$ cat config.mk
export PLATFORM = asap7
export DESIGN_NAME = countdown_scheduler_flat
export DESIGN_NICKNAME = d
export VERILOG_FILES = /design/src/rtl/countdown_scheduler_if.sv /design/src/rtl/countdown_scheduler.sv /design/src/flat_wrapper.sv
export SDC_FILE = /design/constraint.sdc
export NUM_CORES = 1
export LEC_CHECK = 0
export BUFFER_PORTS_ARGS = -buffer_cell BUFx2_ASAP7_75t_R
export CAP_MARGIN = 10
export CORE_MARGIN = 1
export CORE_UTILIZATION = 40
export CORNER = BC
export DETAILED_ROUTE_END_ITERATION = 10
export SLEW_MARGIN = 20
export SYNTH_ARGS = -nofsm -noshare
export SYNTH_HDL_FRONTEND = slang
export SYNTH_SLANG_ARGS = --single-unit
$ cat constraint.sdc
# times in ps, capacitances in fF
create_clock -name clk -period 212 [get_ports clk]
set_input_delay 31.8 -clock clk [delete_from_list [all_inputs] [get_ports clk]]
set_output_delay 31.8 -clock clk [all_outputs]
set_load 5 [all_outputs]
$ cat src/rtl/countdown_scheduler_if.sv
// Handshake bundle between the requesting control FSMs and the shared countdown scheduler.
interface countdown_scheduler_if #(
    parameter int N_REQ = 4,
    parameter int CNT_W = 4
);
    logic                   tick;
    logic [N_REQ-1:0]       req;
    logic [N_REQ*CNT_W-1:0] load_val;
    logic                   abort;
    logic [N_REQ-1:0]       grant;
    logic [CNT_W-1:0]       count;
    logic                   busy;
    logic [N_REQ-1:0]       done;
    logic [1:0]             state;

    modport master (
        output tick, req, load_val, abort,
        input  grant, count, busy, done, state
    );

    modport slave (
        input  tick, req, load_val, abort,
        output grant, count, busy, done, state
    );
endinterface

$ cat src/rtl/countdown_scheduler.sv
// Round-robin shared down-counter: grants one requester, loads its start value, counts ticks, pulses done.
// Define COUNTDOWN_PAUSE_EN to add a pause input that freezes counting in COUNT.
module countdown_scheduler #(
    parameter int N_REQ       = 4,
    parameter int CNT_W       = 4,
    parameter int RR_EN_FIRST = 0
) (
    input  logic clk,
    input  logic reset,
`ifdef COUNTDOWN_PAUSE_EN
    input  logic pause,
`endif
    countdown_scheduler_if.slave bus
);
    localparam int IDX_W = (N_REQ > 1) ? $clog2(N_REQ) : 1;

    typedef enum logic [1:0] {
        IDLE  = 2'b00,
        LOAD  = 2'b01,
        COUNT = 2'b10,
        DONE  = 2'b11
    } state_t;

    state_t           state_q;
    logic [N_REQ-1:0] grant_q;
    logic [N_REQ-1:0] done_q;
    logic [CNT_W-1:0] count_q;
    logic             busy_q;
    logic [IDX_W-1:0] gidx;
    logic [IDX_W-1:0] rr_ptr;

    logic             pick_vld;
    logic [IDX_W-1:0] pick;
    logic [IDX_W-1:0] nxt_ptr;
    logic [CNT_W-1:0] slice;
    logic             cancel;
    logic             tick_eff;

    // Scan from the highest offset down so the nearest asserted request at/after rr_ptr wins.
    always_comb begin
        pick_vld = 1'b0;
        pick     = '0;
        for (int k = N_REQ - 1; k >= 0; k--) begin
            int s;
            s = int'(rr_ptr) + k;
            if (s >= N_REQ) s = s - N_REQ;
            if (bus.req[s]) begin
                pick_vld = 1'b1;
                pick     = IDX_W'(s);
            end
        end
    end

    assign nxt_ptr = (gidx == IDX_W'(N_REQ - 1)) ? '0 : gidx + IDX_W'(1);
    assign slice   = bus.load_val[int'(gidx)*CNT_W +: CNT_W];
    assign cancel  = bus.abort | ~bus.req[gidx];

`ifdef COUNTDOWN_PAUSE_EN
    assign tick_eff = bus.tick & ~pause;
`else
    assign tick_eff = bus.tick;
`endif

    always_ff @(posedge clk or negedge reset) begin
        if (!reset) begin
            state_q <= IDLE;
            grant_q <= '0;
            done_q  <= '0;
            count_q <= '0;
            busy_q  <= 1'b0;
            gidx    <= '0;
            rr_ptr  <= IDX_W'(RR_EN_FIRST);
        end else begin
            case (state_q)
                IDLE: begin
                    if (pick_vld) begin
                        state_q <= LOAD;
                        grant_q <= N_REQ'(1) << pick;
                        gidx    <= pick;
                        busy_q  <= 1'b1;
                    end
                end
                LOAD, COUNT: begin
                    if (cancel) begin
                        // Withdrawal and abort share one exit: no done, pointer still advances.
                        state_q <= IDLE;
                        grant_q <= '0;
                        count_q <= '0;
                        busy_q  <= 1'b0;
                        rr_ptr  <= nxt_ptr;
                    end else if (state_q == LOAD) begin
                        count_q <= slice;
                        if (slice == '0) begin
                            state_q <= DONE;
                            done_q  <= grant_q;
                        end else begin
                            state_q <= COUNT;
                        end
                    end else if (tick_eff) begin
                        if (count_q == CNT_W'(1)) begin
                            state_q <= DONE;
                            done_q  <= grant_q;
                        end
                        count_q <= count_q - CNT_W'(1);
                    end
                end
                DONE: begin
                    state_q <= IDLE;
                    grant_q <= '0;
                    done_q  <= '0;
                    busy_q  <= 1'b0;
                    rr_ptr  <= nxt_ptr;
                end
                default: state_q <= IDLE;
            endcase
        end
    end

    assign bus.grant = grant_q;
    assign bus.done  = done_q;
    assign bus.count = count_q;
    assign bus.busy  = busy_q;
    assign bus.state = state_q;
endmodule

$ cat src/flat_wrapper.sv
// flat-port wrapper written by rule: the top's interface ports become plain ports
module countdown_scheduler_flat 
#(
    parameter int N_REQ       = 4,
    parameter int CNT_W       = 4,
    parameter int RR_EN_FIRST = 0
)
  (clk, reset, bus_tick, bus_req, bus_load_val, bus_abort, bus_grant, bus_count, bus_busy, bus_done, bus_state);
  countdown_scheduler_if #(.N_REQ(N_REQ), .CNT_W(CNT_W)) bus_i ();
  input  logic clk;
  input  logic reset;
  input wire logic [$bits(bus_i.tick)-1:0] bus_tick;
  input wire logic [$bits(bus_i.req)-1:0] bus_req;
  input wire logic [$bits(bus_i.load_val)-1:0] bus_load_val;
  input wire logic [$bits(bus_i.abort)-1:0] bus_abort;
  output wire logic [$bits(bus_i.grant)-1:0] bus_grant;
  output wire logic [$bits(bus_i.count)-1:0] bus_count;
  output wire logic [$bits(bus_i.busy)-1:0] bus_busy;
  output wire logic [$bits(bus_i.done)-1:0] bus_done;
  output wire logic [$bits(bus_i.state)-1:0] bus_state;
  assign bus_i.tick = bus_tick;
  assign bus_i.req = bus_req;
  assign bus_i.load_val = bus_load_val;
  assign bus_i.abort = bus_abort;
  assign bus_grant = bus_i.grant;
  assign bus_count = bus_i.count;
  assign bus_busy = bus_i.busy;
  assign bus_done = bus_i.done;
  assign bus_state = bus_i.state;
  countdown_scheduler #(.N_REQ(N_REQ), .CNT_W(CNT_W), .RR_EN_FIRST(RR_EN_FIRST)) u_core (.clk(clk), .reset(reset), .bus(bus_i));
endmodule
After elaboration in Yosys (flattened, before gate mapping)

Index checks and enable logic that the tools add are counted.

Bits in registers: 19
Bits of input ports: 24
Output and inout port bits: 15
Word-level logic and storage cells: 104

Add/subtract/negate cells: 9
Order comparisons: 9
Equality and inequality tests: 13
Shift operators: 2
Mux-type cells: 51
Bitwise gates (word level): 2
Reduce and logical (&&, ||, !) cells: 11

Operators by type and width:

| operator                | count |
|---|---|
| $lt A32 B4 Y1 const B   | 4 |
| $mux W32                | 4 |
| $ge A32 B4 Y1 const B   | 3 |
| $sub A32 B4 Y32 const B | 3 |
| $mux W4                 | 10 |
| $mux W2                 | 11 |
| $mux W1                 | 16 |
| $shiftx A16 B5 Y4       | 1 |
| $pmux W4 S3             | 1 |
| $bmux W1 S2             | 5 |
| $pmux W4 S2             | 1 |
| $reduce_and A2 Y1       | 4 |
| $add A2 B2 Y3 const B   | 2 |
| $eq A2 B2 Y1 const B    | 3 |
| $pmux W2 S3             | 1 |
| $reduce_and A5 Y1       | 1 |
| $eq A4 B1 Y1 const B    | 1 |
| $logic_not A4 Y1        | 1 |
| $ne A2 B1 Y1 const B    | 2 |
| $ne A4 B1 Y1 const B    | 1 |
| $ne A4 B2 Y1 const B    | 1 |
| $pmux W2 S2             | 1 |
| $shl A1 B2 Y4 const A   | 1 |
| $sub A2 B3 Y4 const B   | 1 |
| 18 further kinds        | 18 |

Depth between registers and ports, before layout

Gate-level depths: netlist of the first run.

Depth in word-level cells: 13
Mapped depth: 8
Depth with buffers taken out: 6

Worst setup path after synthesis of the first run

OpenSTA, ideal clock, no wires.

Path type: reg-to-reg
From: reg u_core.gidx[0]
To: reg u_core.done_q[0], in the netlist u_core.bus.done[0]
Setup time: 14.7 ps
Arrival: 180.3 ps
Required time: 197.3 ps
Setup slack: 17.0 ps
Stages on the path, launching flop included: 8
Buffers on the path: 1
Period minus slack after synthesis: 195.0 ps
Cell sequence: DFFASRHQNx1 -> INVx1 -> NOR2x1 -> AOI22x1 -> AO22x2 -> BUFx6f -> AO21x2 -> AO22x2

Cells in the longest elaborated chain, start to end: 6
Elaborated cells between the ends (all ways): 9
Those cells by class: eq/ne (2); shift (1); mux (2); bitwise (2); reduce/logical (2)

Ends and longest elaborated chain:

| element                                                                   | line                       | RTL |
|---|---|---|
| start: declaration                                                        | countdown_scheduler.sv:29  | `logic [IDX_W-1:0] gidx;` |
| start signal: assignment                                                  | countdown_scheduler.sv:79  | `gidx <= pick;` |
| parallel branches: the longest is 5 deep, another holds $shiftx A16 B5 Y4 | --                         |  |
| $reduce_and A5 Y1 (no source line) *                                      | --                         |  |
| end signal: assignment                                                    | countdown_scheduler.sv:95  | `done_q <= grant_q;` |
| end signal: assignment                                                    | countdown_scheduler.sv:102 | `done_q <= grant_q;` |
| end: declaration                                                          | countdown_scheduler.sv:26  | `logic [N_REQ-1:0] done_q;` |

Every way passes the cells marked *. The select of a mux whose other input is x is not followed.
A chain may end at the register's enable or synchronous reset.

Final worst setup path of the first run

From: reg u_core.gidx[1]
To: reg u_core.done_q[0], in the netlist u_core.bus.done[0]

The elaborated chain is that of the path after synthesis.

==> results of run 1 <==
-- routing by layer --
metal | routed length (um) | up-vias
M1 | - | 650
M2 | 170 | 865
M3 | 206 | 65
M4 | 28 | 13
M5 | 14 | 0
M6 | 0 | 0
M7 | 0 | -
-- cell type report --
cell class	count	area, um2	share of cell area
tie	19	0.8311	0.03186
timing repair buffer	45	3.499	0.1342
tap	52	1.516	0.05813
inverter	31	1.429	0.05478
multi-input combinational	103	11.15	0.4276
sequential	19	7.203	0.2761
clock buffer	4	0.4520	0.01733
-- flip-flops by register name (all words and copies together), names as in the netlist --
signal and cells:
u_core.bus.count 4, u_core.bus.state 2, u_core.bus.done 4, u_core.bus.grant 4, u_core.rr_ptr 2, u_core.bus.busy 1
u_core.gidx 2
-- logic make-up after synthesis --
logic type                 after synthesis  synth area share
and+or+nand+nor                         50            0.2338
AOI/OAI and AO/OA                       50            0.2846
buffers and inverters                   37            0.1088
DFF                                     19            0.3489
adders and majority gates                1          0.006356
xor gates and xnor gates                 2           0.01554
other                                    1          0.002119
-- worst max path at each step --
| stage | from | end | slack (ps) |
|---|---|---|---|
| 6_report | u_core.gidx[1] | u_core.bus.done[0] | 9 |
| 5_1_grt | u_core.gidx[1] | u_core.bus.done[0] | 0.4 |
| 3_3_place_gp | u_core.gidx[1] | u_core.bus.done[0] | 11 |
| 3_5_place_dp | u_core.gidx[1] | u_core.bus.done[1] | 9 |
| 2_1_floorplan | u_core.gidx[0] | u_core.bus.done[0] | 17 |
| 4_1_cts | u_core.gidx[1] | u_core.bus.done[0] | 5 |
-- Yosys cell counts (2+ instances only) --
| master | instances |
|---|---|
| INVx1 | 27 |
| DFFASRHQNx1 | 19 |
| NAND2x1 | 16 |
| NOR2x1 | 11 |
| AND2x2 | 8 |
| AO21x1 | 8 |
| OA211x2 | 8 |
| OAI21x1 | 8 |
| AO22x2 | 5 |
| AO32x1 | 5 |
| BUFx6f | 4 |
| NOR3x1 | 4 |
| OA21x2 | 4 |
| OR4x1 | 4 |
| AND3x1 | 3 |
| AOI22x1 | 3 |
| INVx2 | 3 |
| AO21x2 | 2 |
| AO221x1 | 2 |
| AOI21x1 | 2 |
| BUFx4f | 2 |
| OAI22x1 | 2 |
| XOR2x2 | 2 |
-- power by group through the flow --
stage / sequential [W] / clock [W] / combinational (W)
floorplan: 0.000262 / 0 / 0.000669
global placement: 0.000263 / 0 / 0.000755
detailed placement: 0.000263 / 0 / 0.000763
CTS: 0.000259 / 0.0000978 / 0.000765
global route: 0.000262 / 0.000101 / 0.000810
finish: 0.000258 / 0.0000967 / 0.000779
-- stage by stage --
step                hold WS [ps]  power (W)
CTS                        1.737   0.001122
finish                     1.444   0.001134
global placement           38.14   0.001018
floorplan                  14.90  0.0009314
detailed placement         38.54   0.001026
global route               1.109   0.001173
==> flow_summary.toml, run 1 <==
[global_route]
top_usage_layer = "M2"
grt_pass1_vias = 1603
grt_pass1_wl_um = 703
grt_usage = 0.06293
grt.m4_usage = 0.01868
m2_usage = 0.1353
grt_max_degree = 22
use_m3 = 0.1266
grt-ovfl-total = 0

[sta]
setup_ws_ps = 9.160
fin_crit_ps = 202.8
clock_skew_ps = 2.660
period_share = 0.9568
finalHoldViolations = 0
fin_setup_tns_ps = 0
tightest_slew_ps = 63.29
setup_violations = 0
rsz0062_at_grt = "no"
clock.fmax_mhz = 4930
drv_slew = 0
relSlewSlack = 0.8022

[final_layout]
stdcell_count = 273
final_common_cell = "BUFx2"
stdcell_area_um2 = 26.08
antenna_cells = 0
fin_nets = 246
syn_to_final_growth_pct = 26.34
final_core_util = 0.5213
layout_common_cells = "41 x BUFx2, 27 x INVx1, 19 x DFFASRHQNx1, 19 x TIEHIx1, 16 x NAND2x1"
drive_above_1_share = 0.3846
n_fill_cell = 290

[route]
firstDrtPassIters = 2
drt_iter0_markers = 2
post-route-drc-count = 0
via_per_inst = 5.835
dr_total_vias = 1593
routed_wl_um = 419
wl_per_cell_um = 1.535
ant_nets = 0

[place]
finalWeightedCongestion = 0.5271
io_buffers = 38
place_inst = 267
place_ws_ps = 9.434
hpwl_um = 350.9
place_area_um2 = 25.40

[clock_network]
root_buffer = "BUFx2"
insertion_delay_ps = 34
cts_tree = "done"
clockBufferDepth = 2
clock-sinks = 19
htreeDepth = 1
clkTransAtPathRegs_ps = 26
cts_hold_buffers = 0
cts_made_buffers = 3
postCtsSetupBuffers = 0
postCtsResizedCells = 0

[status]
run_status = "finished clean"

[floorplan]
initial_utilization = 0.4126
fp-row-count = 26
die_x_um = 9.184
io-pin-count = 39
floorplan.die_area_um2 = 84.35
core_area_um2 = 50.04
die_h_um = 9.184

[synthesis]
yosysTopAreaCellShare = 0.3489
syn_inst = 160
async_reset_ff_frac = 1.000
synth_area_per_cell_um2 = 0.1290
yosys.cell_types.count = 31
synth_top_area_cell = "DFFASRHQNx1"
syn_area_um2 = 20.65
ys_seq_area_frac = 0.3489
synth.area.top_cells = "DFFASRHQNx1 35%, NAND2x1 6.8%, INVx1 5.7%, NOR2x1 4.7%, OA211x2 4.5%"
ys_warn_count = 1
synth-main-ff-cell = "DFFASRHQNx1"
ys_ff_latch = 19

[power]
p_sw_frac = 0.4646
p_clk_frac = 0.085
seq_power_share = 0.228
p_leak_nw = 12.75
p_int_w = 0.0006072
switching_power_w = 0.0005269
ir_drop_v = 0.006757
powerDensity_nw_per_um2 = 43480
comb_power_share = 0.687

[critical_path]
crit_type = "reg2reg"
cp.arrival_ps = 236
required_ps = 245
r2r_slack_ps = 9
slowest_stage = "DFFASRHQNx1"
worst-path-buf-inv = 2
path_max_fanout = 21
cp_cell_sequence = "BUFx6f, AND2x2, AO21x2, AOI22x1, AO22x2, BUFx6f, NOR3x1, AO22x2"
reg2reg_from = "u_core.gidx[1]"
r2r_end = "u_core.bus.done[0]"
cpPeakStageDelay_ps = 45
cp.depth = 8
crit_family = "compound AO/OA/AOI/OAI gates"
start_kind = "flip-flop"
end_kind = "flip-flop"
reg2regPathDepth = 8

[min_path]
hold_path.class = "in2async"

[job]
maxCapViolCount = 0
No activity file was read; power rests on OpenSTA's default activity.
==> run 2, diff against run 1 <==
CORE_ASPECT_RATIO = 1.2   (was unset)
CORE_UTILIZATION = 54   (was 40)
PLACE_DENSITY = 0.81   (was unset)
==> flow_summary.toml, run 2 (synthesized netlist as in run 1, its figures left out) <==
[clock_network]
insertion_delay_ps = 34
postCtsSetupBuffers = 0
cts_made_buffers = 3
root_buffer = "BUFx2"
postCtsResizedCells = 0
htreeDepth = 1
clkTransAtPathRegs_ps = 24
clockBufferDepth = 2
cts_tree = "done"
clock-sinks = 19
cts_hold_buffers = 0

[floorplan]
core_area_um2 = 36.39
die_h_um = 8.773
floorplan.die_area_um2 = 67.06
io-pin-count = 39
initial_utilization = 0.5673
die_x_um = 7.644
fp-row-count = 24

[sta]
rsz0062_at_grt = "no"
drv_slew = 0
fin_crit_ps = 205.0
setup_violations = 0
period_share = 0.9670
relSlewSlack = 0.8093
clock.fmax_mhz = 4878
tightest_slew_ps = 61.03
hold_ws_ps = 1.538
setup_ws_ps = 6.990
finalHoldViolations = 0
clock_skew_ps = 2.615
fin_setup_tns_ps = 0

[critical_path]
required_ps = 234
cp_cell_sequence = "BUFx3, NAND2x1, OA211x2, NOR2x1, OR4x1, NAND2x1, AO22x2"
reg2regPathDepth = 7
end_kind = "flip-flop"
cpPeakStageDelay_ps = 46
cp.arrival_ps = 227
cp_common_cell = "NAND2x1"
path_max_fanout = 17
start_kind = "flip-flop"
slowest_stage = "DFFASRHQNx1"
crit_type = "reg2reg"

[status]
run_status = "finished clean"

[route]
routed_wl_um = 399
post-route-drc-count = 0
wl_per_cell_um = 1.489
ant_nets = 0
via_per_inst = 5.948
drt_iter0_markers = 42
firstDrtPassIters = 3
dr_total_vias = 1594

[final_layout]
antenna_cells = 0
syn_to_final_growth_pct = 24.01
final_common_cell = "BUFx2"
drive_above_1_share = 0.3818
stdcell_area_um2 = 25.60
layout_common_cells = "42 x BUFx2, 27 x INVx1, 19 x DFFASRHQNx1, 19 x TIEHIx1, 16 x NAND2x1"
fin_nets = 245

[power]
p_clk_frac = 0.062
p_sw_frac = 0.4779
ir_drop_v = 0.01478
p_int_w = 0.0005678
powerDensity_nw_per_um2 = 42480
comb_power_share = 0.699
switching_power_w = 0.0005198
seq_power_share = 0.239
p_leak_nw = 12.28

[global_route]
grt-ovfl-total = 0
grt_pass1_wl_um = 680
grt_max_degree = 20
grt_usage = 0.07711
grt_pass1_vias = 1607

[min_path]
hold_path.class = "in2async"

[place]
finalWeightedCongestion = 0.5075
place_area_um2 = 25.31
hpwl_um = 341.5
io_buffers = 38
place_ws_ps = 13.55

[job]
maxCapViolCount = 0
-- run 2: through the flow --
step / std cells / power, W / util
after CTS: 268 / 0.001091 / 0.7035
after global placement: 264 / 0.001012 / 0.6955
after global routing: 268 / 0.001127 / 0.7035
after floorplan: 178 / 0.0009314 / -
after detailed placement: 264 / 0.001025 / 0.6955
final: 268 / 0.001088 / 0.7035
-- run 2: worst paths after layout --
check                           startpoint             endpoint  slack (ps)
min reg2reg                u_core.bus.busy      u_core.bus.busy          39
min                                  reset  u_core.bus.count[0]           2
min in group clk                  bus_tick  u_core.bus.count[0]          22
max                         u_core.gidx[1]   u_core.bus.done[1]           7
max reg2reg                 u_core.gidx[1]   u_core.bus.done[1]           7
max in group asynchronous            reset       u_core.gidx[0]         197
-- run 2: routing by layer --
layer,vias up,GRT usage,wire [um]
M3,105,0.1642,206
M6,0,0,0
M4,15,0.02783,48
M7,-,0,0
M1,648,-,-
M2,826,0.1448,122
M5,0,0.03775,21
-- run 2: cell type report --
| type | instances | area, um2 |
|---|---|---|
| clock buffers | 4 | 0.2916 |
| multi-input cells | 103 | 11.15 |
| well taps | 48 | 1.400 |
| flip-flops and latches | 19 | 7.203 |
| fillers | 195 | 10.79 |
| repair buffers | 44 | 3.295 |
| tie cells | 19 | 0.8311 |
| inverters | 31 | 1.429 |
-- run 2: power by group through the flow --
stage	Combinational (W)	Sequential (W)	Clock [W]
after floorplan	0.000669	0.000262	0
after global placement	0.000749	0.000263	0
after detailed placement	0.000760	0.000264	0
after CTS	0.000762	0.000260	0.0000684
after global routing	0.000791	0.000264	0.0000718
final	0.000760	0.000260	0.0000676
-- run 2: critical path: cells and delay by family (launching register included) --
kind / cells / cell delay, ps
AOI/OAI and AO/OA: 2 / 41
buffers and inverters: 1 / 26
DFF: 1 / 46
and+or+nand+nor: 4 / 74
==> run 3, diff against run 2 <==
GPL_TIMING_DRIVEN = 0   (was unset)
==> flow_summary.toml, run 3 (synthesized netlist as in run 1, its figures left out) <==
[status]
run_status = "finished clean"

[floorplan]
fp-row-count = 24
die_x_um = 7.644
initial_utilization = 0.5673
floorplan.die_area_um2 = 67.06
die_h_um = 8.773
core_area_um2 = 36.39
io-pin-count = 39

[sta]
relSlewSlack = 0.8015
clock.fmax_mhz = 4892
rsz0062_at_grt = "no"
fin_crit_ps = 204.4
fin_setup_tns_ps = 0
finalHoldViolations = 0
setup_violations = 0
tightest_slew_ps = 63.52
clock_skew_ps = 2.886
hold_ws_ps = 3.160
drv_slew = 0
period_share = 0.9643

[critical_path]
start_kind = "flip-flop"
cpPeakStageDelay_ps = 51
path_max_fanout = 10
crit_family = "simple AND/OR/NAND/NOR gates"
worst-path-buf-inv = 2
cp_common_cell = "BUFx6f"
crit_type = "reg2reg"
slowest_stage = "DFFASRHQNx1"
cp_cell_sequence = "BUFx6f, BUFx6f, OA211x2, NOR2x1, OR4x1, NAND2x1, AO22x2"
cp.arrival_ps = 226
required_ps = 234
end_kind = "flip-flop"

[clock_network]
cts_hold_buffers = 0
postCtsResizedCells = 0
insertion_delay_ps = 34
cts_tree = "done"
root_buffer = "BUFx2"
postCtsSetupBuffers = 1
clock-sinks = 19
cts_made_buffers = 3
clockBufferDepth = 2
htreeDepth = 1
clkTransAtPathRegs_ps = 25

[route]
wl_m4_um = 40
dr_total_vias = 1596
wl_m3_um = 212
firstDrtPassIters = 3
routed_wl_um = 404
wl_m2_um = 133
via_per_inst = 5.933
ant_nets = 0
wl_per_cell_um = 1.502
post-route-drc-count = 0
drt_iter0_markers = 32

[final_layout]
layout_common_cells = "42 x BUFx2, 27 x INVx1, 19 x DFFASRHQNx1, 19 x TIEHIx1, 16 x NAND2x1"
final_common_cell = "BUFx2"
antenna_cells = 0
n_fill_cell = 207
fin_nets = 246
syn_to_final_growth_pct = 25.85
final_core_util = 0.7139
drive_above_1_share = 0.3846

[global_route]
grt_pass1_wl_um = 699
grt_pass1_vias = 1652
grt_usage = 0.07848
grt_max_degree = 20
grt-ovfl-total = 0

[place]
hpwl_um = 340.9
io_buffers = 38
finalWeightedCongestion = 0.5090

[power]
total_power_w = 0.001120
powerDensity_nw_per_um2 = 43100
ir_drop_v = 0.01613
p_leak_nw = 12.80

[job]
maxCapViolCount = 0

[min_path]
hold_path.class = "in2async"
-- run 3: changes by cell type in the layout (fill, tap and decap cells not counted) --
cell    change
BUFx3       -5
BUFx6f      +4
BUFx4f      +2
-- run 3: routing by layer --
metal  GRT usage  up-vias  share of wire
M7             0        -              0
M2        0.1451      844           0.33
M4       0.02721       16          0.099
M1             -      650              -
M6             0        0              0
M3        0.1753       86           0.52
M5       0.03094        0          0.045
-- run 3: per-stage QoR --
step	cells	setup WS (ps)	instance area [um2]
final	269	7.566	25.98
after global routing	269	3.470	25.98
after CTS	269	7.697	25.98
after detailed placement	264	1.935	25.60
after global placement	264	3.238	25.60
after floorplan	178	17.03	21.43
-- run 3: cell type report --
class,count,area [um2],area share
Tap cell,48,1.400,0.05387
Inverter,31,1.429,0.05499
Tie cell,19,0.8311,0.03199
Timing Repair Buffer,39,2.858,0.1100
Sequential cell,19,7.203,0.2772
Clock buffer,4,0.2916,0.01122
Multi-Input combinational cell,103,11.15,0.4293
Buffer,6,0.8165,0.03143
-- run 3: final timing paths --
path                                  from                   to  slack (ps)  cells past startpoint
max reg2reg                 u_core.gidx[1]   u_core.bus.done[3]           8                      7
max in group asynchronous            reset     u_core.rr_ptr[0]         196                      1
min                                  reset   u_core.bus.done[0]           3                      1
min reg2reg                u_core.bus.busy      u_core.bus.busy          39                      1
min in group clk                  bus_tick  u_core.bus.count[0]          22                      4
max                         u_core.gidx[1]   u_core.bus.done[3]           8                      7
-- run 3: worst register-to-register path: stages (launching register included) --
cell	delay, ps
DFFASRHQNx1	51
BUFx6f	21
BUFx6f	19
OA211x2	21
NOR2x1	12
OR4x1	30
NAND2x1	19
AO22x2	21
-- run 3: report_power, final --
part           switching (W)  internal [W]
Combinational       0.000435      0.000359
Sequential         0.0000505      0.000208
Clock              0.0000423     0.0000253
Total               0.000528      0.000592
